[src/rtl/ram_master.sv]
// ram_master: load/store front-end for the 4 x 8-bit byte-lane data RAM.
// Takes one request at a time. Stores produce a one-cycle write strobe with
// per-lane enables and replicated data. Loads issue a read, wait one cycle
// for the RAM, then extract and extend the selected lanes. Every accepted
// request gets exactly one response.
// Optional build macro: RAM_MASTER_RANGE_CHK_EN. When defined, addresses
// outside [BASE_ADDR, BASE_ADDR + 2**RAM_ADDR_WIDTH) fault. When undefined,
// no range check is made and such addresses alias into the RAM window.
module ram_master #(
  parameter int ADDR_WIDTH     = 32,
  parameter int RAM_ADDR_WIDTH = 14,
  parameter logic [ADDR_WIDTH-1:0] BASE_ADDR = 32'h1000_0000
) (
  input  logic                  clk,
  input  logic                  rst_n,
  input  logic                  req_valid_i,
  output logic                  req_ready_o,
  input  logic                  req_we_i,
  input  logic [ADDR_WIDTH-1:0] req_addr_i,
  input  logic [1:0]            req_size_i,
  input  logic                  req_unsigned_i,
  input  logic [31:0]           req_wdata_i,
  output logic                  rsp_valid_o,
  input  logic                  rsp_ready_i,
  output logic [31:0]           rsp_rdata_o,
  output logic                  rsp_err_o,
  output logic [3:0]            ram_wr_en_o,
  output logic [ADDR_WIDTH-1:0] ram_wr_addr_o,
  output logic [31:0]           ram_wr_data_o,
  output logic [ADDR_WIDTH-1:0] ram_rd_addr_o,
  input  logic [31:0]           ram_rd_data_i
);

  typedef enum logic [2:0] {IDLE, WRITE, READ, DATA, RESP} state_t;

  state_t state, state_nx;

  logic            acc;
  logic            err;
  logic            align_err;
  logic            range_err;
  logic            out_of_range;
  logic [ADDR_WIDTH-1:0] off;
  logic [3:0]      mask;
  logic [31:0]     wdata_rep;
  logic [1:0]      size_q;
  logic [1:0]      lo_q;
  logic            uns_q;
  logic [7:0]      ld_byte;
  logic [15:0]     ld_half;
  logic [31:0]     ld_ext;

  assign req_ready_o = (state == IDLE);
  assign acc         = req_valid_i & req_ready_o;

  // Offset into the window; a borrow (addr < base) also lands in the upper bits.
  assign off          = req_addr_i - BASE_ADDR;
  assign out_of_range = (req_addr_i < BASE_ADDR) || (|(off >> RAM_ADDR_WIDTH));

`ifdef RAM_MASTER_RANGE_CHK_EN
  assign range_err = out_of_range;
`else
  // Range test is kept for visibility only; the RAM ignores upper bits.
  logic unused_range;
  assign unused_range = out_of_range;
  assign range_err    = 1'b0;
`endif

  // Decode alignment faults, lane mask and replicated store data.
  always_comb begin
    align_err = 1'b0;
    mask      = 4'b0000;
    wdata_rep = req_wdata_i;
    case (req_size_i)
      2'b00: begin
        mask      = 4'b0001 << req_addr_i[1:0];
        wdata_rep = {4{req_wdata_i[7:0]}};
      end
      2'b01: begin
        align_err = req_addr_i[0];
        mask      = req_addr_i[1] ? 4'b1100 : 4'b0011;
        wdata_rep = {2{req_wdata_i[15:0]}};
      end
      2'b10: begin
        align_err = |req_addr_i[1:0];
        mask      = 4'b1111;
      end
      default: align_err = 1'b1;
    endcase
  end

  assign err = align_err | range_err;

  // Select the addressed lanes of the returned word and extend them.
  always_comb begin
    ld_byte = ram_rd_data_i[7:0];
    case (lo_q)
      2'd1:    ld_byte = ram_rd_data_i[15:8];
      2'd2:    ld_byte = ram_rd_data_i[23:16];
      2'd3:    ld_byte = ram_rd_data_i[31:24];
      default: ld_byte = ram_rd_data_i[7:0];
    endcase
    ld_half = lo_q[1] ? ram_rd_data_i[31:16] : ram_rd_data_i[15:0];
    case (size_q)
      2'b00:   ld_ext = uns_q ? {24'd0, ld_byte} : {{24{ld_byte[7]}}, ld_byte};
      2'b01:   ld_ext = uns_q ? {16'd0, ld_half} : {{16{ld_half[15]}}, ld_half};
      default: ld_ext = ram_rd_data_i;
    endcase
  end

  // State register.
  always_ff @(posedge clk or negedge rst_n) begin
    if (!rst_n) state <= IDLE;
    else        state <= state_nx;
  end

  // Next-state logic.
  always_comb begin
    state_nx = state;
    case (state)
      IDLE:    if (acc) state_nx = err ? RESP : (req_we_i ? WRITE : READ);
      WRITE:   state_nx = RESP;
      READ:    state_nx = DATA;
      DATA:    state_nx = RESP;
      RESP:    if (rsp_ready_i) state_nx = IDLE;
      default: state_nx = IDLE;
    endcase
  end

  // Registered RAM strobes and response; the write enable is a one-cycle pulse.
  always_ff @(posedge clk or negedge rst_n) begin
    if (!rst_n) begin
      ram_wr_en_o   <= '0;
      ram_wr_addr_o <= '0;
      ram_wr_data_o <= '0;
      ram_rd_addr_o <= '0;
      rsp_valid_o   <= 1'b0;
      rsp_rdata_o   <= '0;
      rsp_err_o     <= 1'b0;
      size_q        <= '0;
      lo_q          <= '0;
      uns_q         <= 1'b0;
    end else begin
      ram_wr_en_o <= '0;
      case (state)
        IDLE: if (acc) begin
          size_q <= req_size_i;
          lo_q   <= req_addr_i[1:0];
          uns_q  <= req_unsigned_i;
          if (err) begin
            rsp_valid_o <= 1'b1;
            rsp_err_o   <= 1'b1;
            rsp_rdata_o <= '0;
          end else if (req_we_i) begin
            ram_wr_en_o   <= mask;
            ram_wr_addr_o <= req_addr_i;
            ram_wr_data_o <= wdata_rep;
          end else begin
            ram_rd_addr_o <= req_addr_i;
          end
        end
        WRITE: begin
          rsp_valid_o <= 1'b1;
          rsp_err_o   <= 1'b0;
          rsp_rdata_o <= '0;
        end
        DATA: begin
          rsp_valid_o <= 1'b1;
          rsp_err_o   <= 1'b0;
          rsp_rdata_o <= ld_ext;
        end
        RESP: if (rsp_ready_i) rsp_valid_o <= 1'b0;
        default: ;
      endcase
    end
  end

endmodule

[config.mk]
export PLATFORM = ihp-sg13g2
export DESIGN_NAME = ram_master
export DESIGN_NICKNAME = d
export VERILOG_FILES = /design/src/rtl/ram_master.sv
export SDC_FILE = /design/constraint.sdc
export NUM_CORES = 1
export LEC_CHECK = 0
export CORE_MARGIN = 25
export CORE_UTILIZATION = 67
export CTS_CLUSTER_SIZE = 6
export DETAILED_ROUTE_END_ITERATION = 16
export DONT_BUFFER_PORTS = 1
export PLACE_DENSITY = 0.91
export REMOVE_ABC_BUFFERS = 1
export SETUP_SLACK_MARGIN = 0.2
export SYNTH_ARGS = -nofsm -noshare
export SYNTH_HDL_FRONTEND = slang
export SYNTH_SLANG_ARGS = --single-unit
[constraint.sdc]
create_clock -name clk -period 1.65 [get_ports clk]
set_input_delay 0.0825 -clock clk [delete_from_list [all_inputs] [get_ports clk]]
set_output_delay 0.0825 -clock clk [all_outputs]
set_load 0.01 [all_outputs]
==> qor.yml, run 1 <==
floorplan:
  dieArea_um2: 34470
  tapCellCount: 0
  num_rows: 35
  die_h_um: 185.7
  die_x_um: 185.7
  fp.coreArea_um2: 17840
  ios: 239
  start_util_pct: 69.11
setup_path:
  crit_path_frequent_cell: "dlygate4sd3_1"
  crit_buf_inv: 4
  worstSetupPathType: "input pin to flop"
  end_kind: "flop"
  path_cells: "dlygate4sd3_1, buf_1, buf_2, nor2b_1, a21oi_1, o21ai_1, dlygate4sd3_1, mux2_1"
  cp-start-kind: "input pin"
  crit_fanout: 8
  cp.arrival_ns: 1.69
  cp_slowest_cell: "dlygate4sd3_1"
  crit_family: "buffers and inverters"
  slowest_delay_ns: 0.39
  ff2ff_setup_slack_ns: 0.31
  required_ns: 1.96
grt:
  grt_max_degree: 143
  first_global_vias: 5318
  antenna_found_initial: 0
  track_usage_pct: 12.48
  grt_first_pass_wirelength_um: 46650
  gr-total-overflow: 0
power:
  p_comb_share_pct: 19.3
  power_leakage_nw: 339.4
  p_int_w: 0.009402
  powerDensity_nw_per_um2: 858.7
  p_sw_w: 0.003323
  max-vdd-ir-drop_mv: 10.79
  finalPower_w: 0.01273
  switching_share_pct: 26.12
  power_frac_seq_pct: 61.2
  p_clk_share_pct: 19.5
route:
  wl_per_cell_um: 44.80
  vias_per_cell: 7.398
  firstDrtPassIters: 4
  vias: 5519
  first_iter_violations: 483
  drc: 0
  routed_wl_um: 33420
  antenna_left: 0
yosys:
  postSynthAreaPerCell_um2: 21.83
  synth-seq-area-share_pct: 56.41
  synth_warnings: 1
  ys_seq_elements: 142
  synth_area_um2: 12330
  synth_area_leaders: "dfrbpq_1, mux2_1, o21ai_1, nand3_1, buf_8"
  syn_inst: 565
  synth_top_area_share_pct: 56.41
  yosysTopAreaCell: "dfrbpq_1"
  synth_cell_types: 29
cts:
  postCtsHoldBufs: 115
  cts.path.max_buffers: 3
  root_buffer: "buf_4"
  post-cts-setup-buffer-count: 0
  cts.clk_slew.worst_paths_ns: 0.04
  numCtsBuffers: 49
  clock_latency_ns: 0.42
  cts.sinks: 142
  cts_tree: "done"
  cts_max_level: 5
status:
  violations: "hold timing, fanout limit"
  status: "finished with violations"
sta:
  worstMarginPinSlew_ns: 0.5342
  slew_viol_final: 0
  holdWs_ns: -0.2352
  post-route-min-period_ns: 1.383
  tns_ns: 0
  hold_viol_final: 142
  drv_fanout: 1
  slew_headroom_pct: 78.69
  grt_setup_unrepaired: "false"
  max_clock_freq_ghz: 0.7228
  setup_viol: 0
  fin_crit_sh_pct: 83.84
  skew_ns: 0.008488
layout:
  area_delta_synth_final_pct: 20.17
  drive_above_1_share_pct: 9.786
  antenna_cells: 0
  layout_common_cells: "dfrbpq_1, mux2_1, dlygate4sd3_1"
  layout_commonest_cell: "dfrbpq_1"
  final_nets: 838
place:
  gp_congestion: 0.6259
  io_buffer_count: 0
  dp_hpwl_um: 20820
flow_run:
  maxCapViolations: 0
min_path:
  hold_path_class: "input pin to async pin"
## power groups by stage
stage / clock (W) / sequential (W) / combinational, W
floorplan: 0 / 0.00738 / 0.00157
global placement: 0 / 0.00776 / 0.00195
detailed placement: 0 / 0.00777 / 0.00209
CTS: 0.00246 / 0.00775 / 0.00231
global route: 0.00265 / 0.00791 / 0.00263
finish: 0.00249 / 0.00779 / 0.00245
## through the flow
stage | instance area [µm²] | hold WS (ns) | utilization [%] | worst slack [ns] | std cells
finish | 14820 | -0.2352 | 83.05 | 0.2666 | 746
global route | 14820 | -0.2318 | 83.05 | 0.2103 | 746
CTS | 14760 | -0.1991 | 82.74 | 0.2386 | 739
detailed placement | 11950 | 0.1910 | 66.99 | 0.2740 | 561
global placement | 11950 | 0.1911 | 66.99 | 0.3150 | 561
floorplan | 11570 | 0.1770 | - | 0.009758 | 512
## logic make-up (layout without fill, tap and decap cells)
kind of cell,Yosys count,in the layout,synth area share (%)
DFF,142,142,56.41
AOI/OAI and AO/OA,101,101,7.908
and+or+nand+nor,138,138,10.58
muxes,126,126,18.67
buffers and inverters,58,239,6.430
## path summary, 6_finish.rpt
kind                                      to  depth (start not counted)              start
min reg2reg                        size_q[0]                          1          size_q[0]
min in group clk              rsp_rdata_o[4]                          4  ram_rd_data_i[28]
max reg2reg                ram_wr_addr_o[18]                          6           state[0]
min                        ram_wr_addr_o[21]                          0              rst_n
max                        ram_wr_data_o[29]                          8      req_size_i[0]
max in group asynchronous     rsp_rdata_o[0]                          0              rst_n
## worst reg2reg max path, delay by kind of cell (launching register included)
kind / cells / stage delay (ns)
buffers and inverters: 2 / 0.32
AND/OR/NAND/NOR: 3 / 0.47
multiplexers: 1 / 0.20
flip-flops: 1 / 0.23
## sequential cells by signal, summed over array words and instances, names as in the netlist
signal	cells
rsp_valid_o	1
size_q	2
rsp_rdata_o	32
ram_rd_addr_o	32
state	3
lo_q	2
ram_wr_addr_o	32
rsp_err_o	1
uns_q	1
ram_wr_data_o	32
ram_wr_en_o	4
## metal layers
layer	vias to the layer above	GRT usage (%)	wire length, µm
Metal1	2479	-	-
Metal2	2723	33.08	17750
Metal3	311	18.04	13650
Metal4	6	0.5793	1973
Metal5	-	0	45
## synthesized netlist by cell type
cell type,instances
buf_1,22
buf_16,3
nor2_1,7
mux2_2,9
a21oi_1,22
mux2_1,117
nor3_1,1
and4_1,9
buf_4,5
dfrbpq_1,142
buf_8,13
nand3_1,36
nor2b_1,24
a22oi_1,25
nand4_1,1
and2_2,1
or3_2,1
nor2b_2,1
or3_1,8
nand3b_1,3
nor2_2,1
buf_2,10
inv_1,5
and2_1,7
a21oi_2,2
nand2_1,21
a21o_1,1
nand2b_1,17
o21ai_1,51
## final cells by class
type | instances | area (µm²)
multi-input combinational | 365 | 4585
clock inverter | 14 | 76.20
timing repair buffer | 171 | 2317
sequential | 142 | 6958
clock buffer | 49 | 856.4
inverter | 5 | 27.22
fill | 527 | 3025
## timing repair
action | 4_1_cts | 5_1_grt
endpoints found under the hold margin | 284 | 142
setup endpoints to repair | 0 | 47
resized for setup | 0 | 3
Power figures use the tool's default switching activity.
==> inputs of run 2 (changes only) <==
--- a/config.mk
+++ b/config.mk
@@ -6,11 +6,11 @@
 export NUM_CORES = 1
 export LEC_CHECK = 0
 export CORE_MARGIN = 25
-export CORE_UTILIZATION = 67
+export CORE_UTILIZATION = 62
 export CTS_CLUSTER_SIZE = 6
 export DETAILED_ROUTE_END_ITERATION = 16
 export DONT_BUFFER_PORTS = 1
-export PLACE_DENSITY = 0.91
+export PLACE_DENSITY = 0.85
 export REMOVE_ABC_BUFFERS = 1
 export SETUP_SLACK_MARGIN = 0.2
 export SYNTH_ARGS = -nofsm -noshare
==> constraint.sdc (replaced) <==
create_clock -name clk -period 1.4 [get_ports clk]
set_input_delay 0.07 -clock clk [delete_from_list [all_inputs] [get_ports clk]]
set_output_delay 0.07 -clock clk [all_outputs]
set_load 0.01 [all_outputs]
==> run 2 against run 1 <==
  * The flow still finishes with violations (hold timing, fanout limit)
  * Flip-flop and latch count is the same
  * Critical path depth shrank 2
  * Combinational power grew 21%
  * Global-route usage shrank 0.093 points
  * Sequential share of layout area shrank 2.1 points
==> qor.yml, run 2 (same netlist as run 1, synthesis figures left out) <==
route:
  antenna_left: 0
  drc: 0
  firstDrtPassIters: 5
  first_iter_violations: 503
  vias_per_cell: 7.552
  vias: 5641
  routed_wl_um: 34910
  wl_per_cell_um: 46.74
power:
  powerDensity_nw_per_um2: 1105
  power_leakage_nw: 404.2
  max-vdd-ir-drop_mv: 10.23
cts:
  postCtsHoldBufs: 107
  cts.clk_slew.worst_paths_ns: 0.03
  cts_tree: "done"
  cts.sinks: 142
  clock_latency_ns: 0.37
  root_buffer: "buf_8"
  cts.path.max_buffers: 3
  cts_max_level: 5
  numCtsBuffers: 49
sta:
  worstMarginPinSlew_ns: 0.2525
  tns_ns: 0
  setup_viol: 0
  slew_viol_final: 0
  post-route-min-period_ns: 1.177
  max_clock_freq_ghz: 0.8496
  hold_viol_final: 142
  grt_setup_unrepaired: "true"
  drv_fanout: 1
  slew_headroom_pct: 89.93
  fin_crit_sh_pct: 84.07
  skew_ns: 0.007999
  holdWs_ns: -0.1932
setup_path:
  required_ns: 1.65
  slowest_delay_ns: 0.21
  cp-start-kind: "flop"
  crit_end: "ram_wr_addr_o[8]"
  r2r_start: "state[0]"
  cp.arrival_ns: 1.42
  crit_fanout: 6
  end_kind: "flop"
  cp-startpoint: "state[0]"
  path_cells: "nor2_2, and2_1, and2_2, buf_4, buf_2, mux2_1"
  crit_family: "simple AND/OR/NAND/NOR gates"
  ff2ff_setup_slack_ns: 0.22
  ff2ff_path_depth: 6
  cp_slowest_cell: "dfrbpq_2"
  crit_buf_inv: 2
  worstSetupPathType: "flop to flop"
  cp.depth: 6
  r2r_end: "ram_wr_addr_o[8]"
floorplan:
  start_util_pct: 64.66
  dieArea_um2: 36490
  tapCellCount: 0
  num_rows: 36
  die_h_um: 191.0
  ios: 239
  fp.coreArea_um2: 19070
  die_x_um: 191.0
place:
  gp_congestion: 0.6105
  io_buffer_count: 0
  dp_hpwl_um: 21700
  place_area_um2: 12000
layout:
  layout_common_cells: "dfrbpq_1, mux2_1, dlygate4sd3_1"
  finalInstanceArea_um2: 15520
  antenna_cells: 0
  final_nets: 839
  layout_commonest_cell: "dfrbpq_1"
  area_delta_synth_final_pct: 25.82
  drive_above_1_share_pct: 12.85
flow_run:
  maxCapViolations: 0
grt:
  grt_first_pass_wirelength_um: 48720
  grt_max_degree: 143
  track_usage_pct: 12.39
  first_global_vias: 5494
  antenna_found_initial: 0
  gr-total-overflow: 0
status:
  status: "finished with violations"
  violations: "hold timing, fanout limit"
min_path:
  hold_path_class: "input pin to async pin"
[run 2: changes by cell type in the layout (fill, tap and decap cells not counted), moves of 8 or more]
cell | previous run | this run
buf_8 | 17 | 35
buf_2 | 5 | 14
buf_4 | 34 | 10
buf_16 | 0 | 16
dlygate4sd3_1 | 115 | 107
buf_1 | 49 | 39
[run 2: metal layers]
| metal | GRT usage [%] | wire [µm] |
|---|---|---|
| Metal2 | 31.36 | 17610 |
| Metal4 | 1.443 | 2309 |
| Metal5 | 0 | 29 |
| Metal3 | 18.36 | 14970 |
[run 2: worst min-delay path by stage]
stage | slack [ns] | endpoint | from | cells past startpoint
after floorplan | 0.16 | ram_wr_en_o[0] | req_size_i[1] | 2
after global placement | 0.18 | lo_q[1] | req_addr_i[1] | 2
after detailed placement | 0.18 | lo_q[1] | req_addr_i[1] | 2
after CTS | -0.16 | ram_rd_addr_o[30] | rst_n | 0
after global routing | -0.19 | ram_rd_addr_o[12] | rst_n | 0
final | -0.19 | ram_rd_addr_o[12] | rst_n | 0
[run 2: worst reg2reg max path: stages, from the launching register on]
cell and delay, ns:
dfrbpq_2 0.21, nor2_2 0.08, and2_1 0.13, and2_2 0.17, buf_4 0.15, buf_2 0.14
mux2_1 0.18
[run 2: what timing repair did]
| item | CTS | global route |
|---|---|---|
| pin swaps | 2 | 0 |
| endpoints found under the setup margin | 28 | 86 |
| hold endpoints to repair | 283 | 86 |
| setup buffers | 4 | 0 |
| gates resized for setup | 5 | 23 |
[run 2: report_power, final]
group          switching (W)  total [W]  internal, W
clock network        0.00155    0.00497      0.00342
registers            0.00143    0.00921      0.00778
logic                0.00136    0.00297      0.00161
total                0.00434     0.0172       0.0128
[run 2: metrics by stage]
| stage | util (%) | instances | power, W | setup slack, ns |
|---|---|---|---|---|
| floorplan | - | 512 | 0.01054 | -0.2402 |
| global placement | 62.93 | 566 | 0.01150 | 0.2333 |
| detailed placement | 62.93 | 566 | 0.01167 | 0.1682 |
| CTS | 80.65 | 740 | 0.01683 | 0.2041 |
| global route | 81.35 | 747 | 0.01769 | 0.1896 |
| finish | 81.35 | 747 | 0.01715 | 0.2230 |
[run 2: area by class of cell]
type / instances / area (µm²)
Timing Repair Buffer: 172 / 2350
Multi-Input combinational cell: 365 / 4601
Clock inverter: 14 / 76.20
Clock buffer: 49 / 1504
Fill cell: 528 / 3556
Sequential cell: 142 / 6958
Inverter: 5 / 27.22
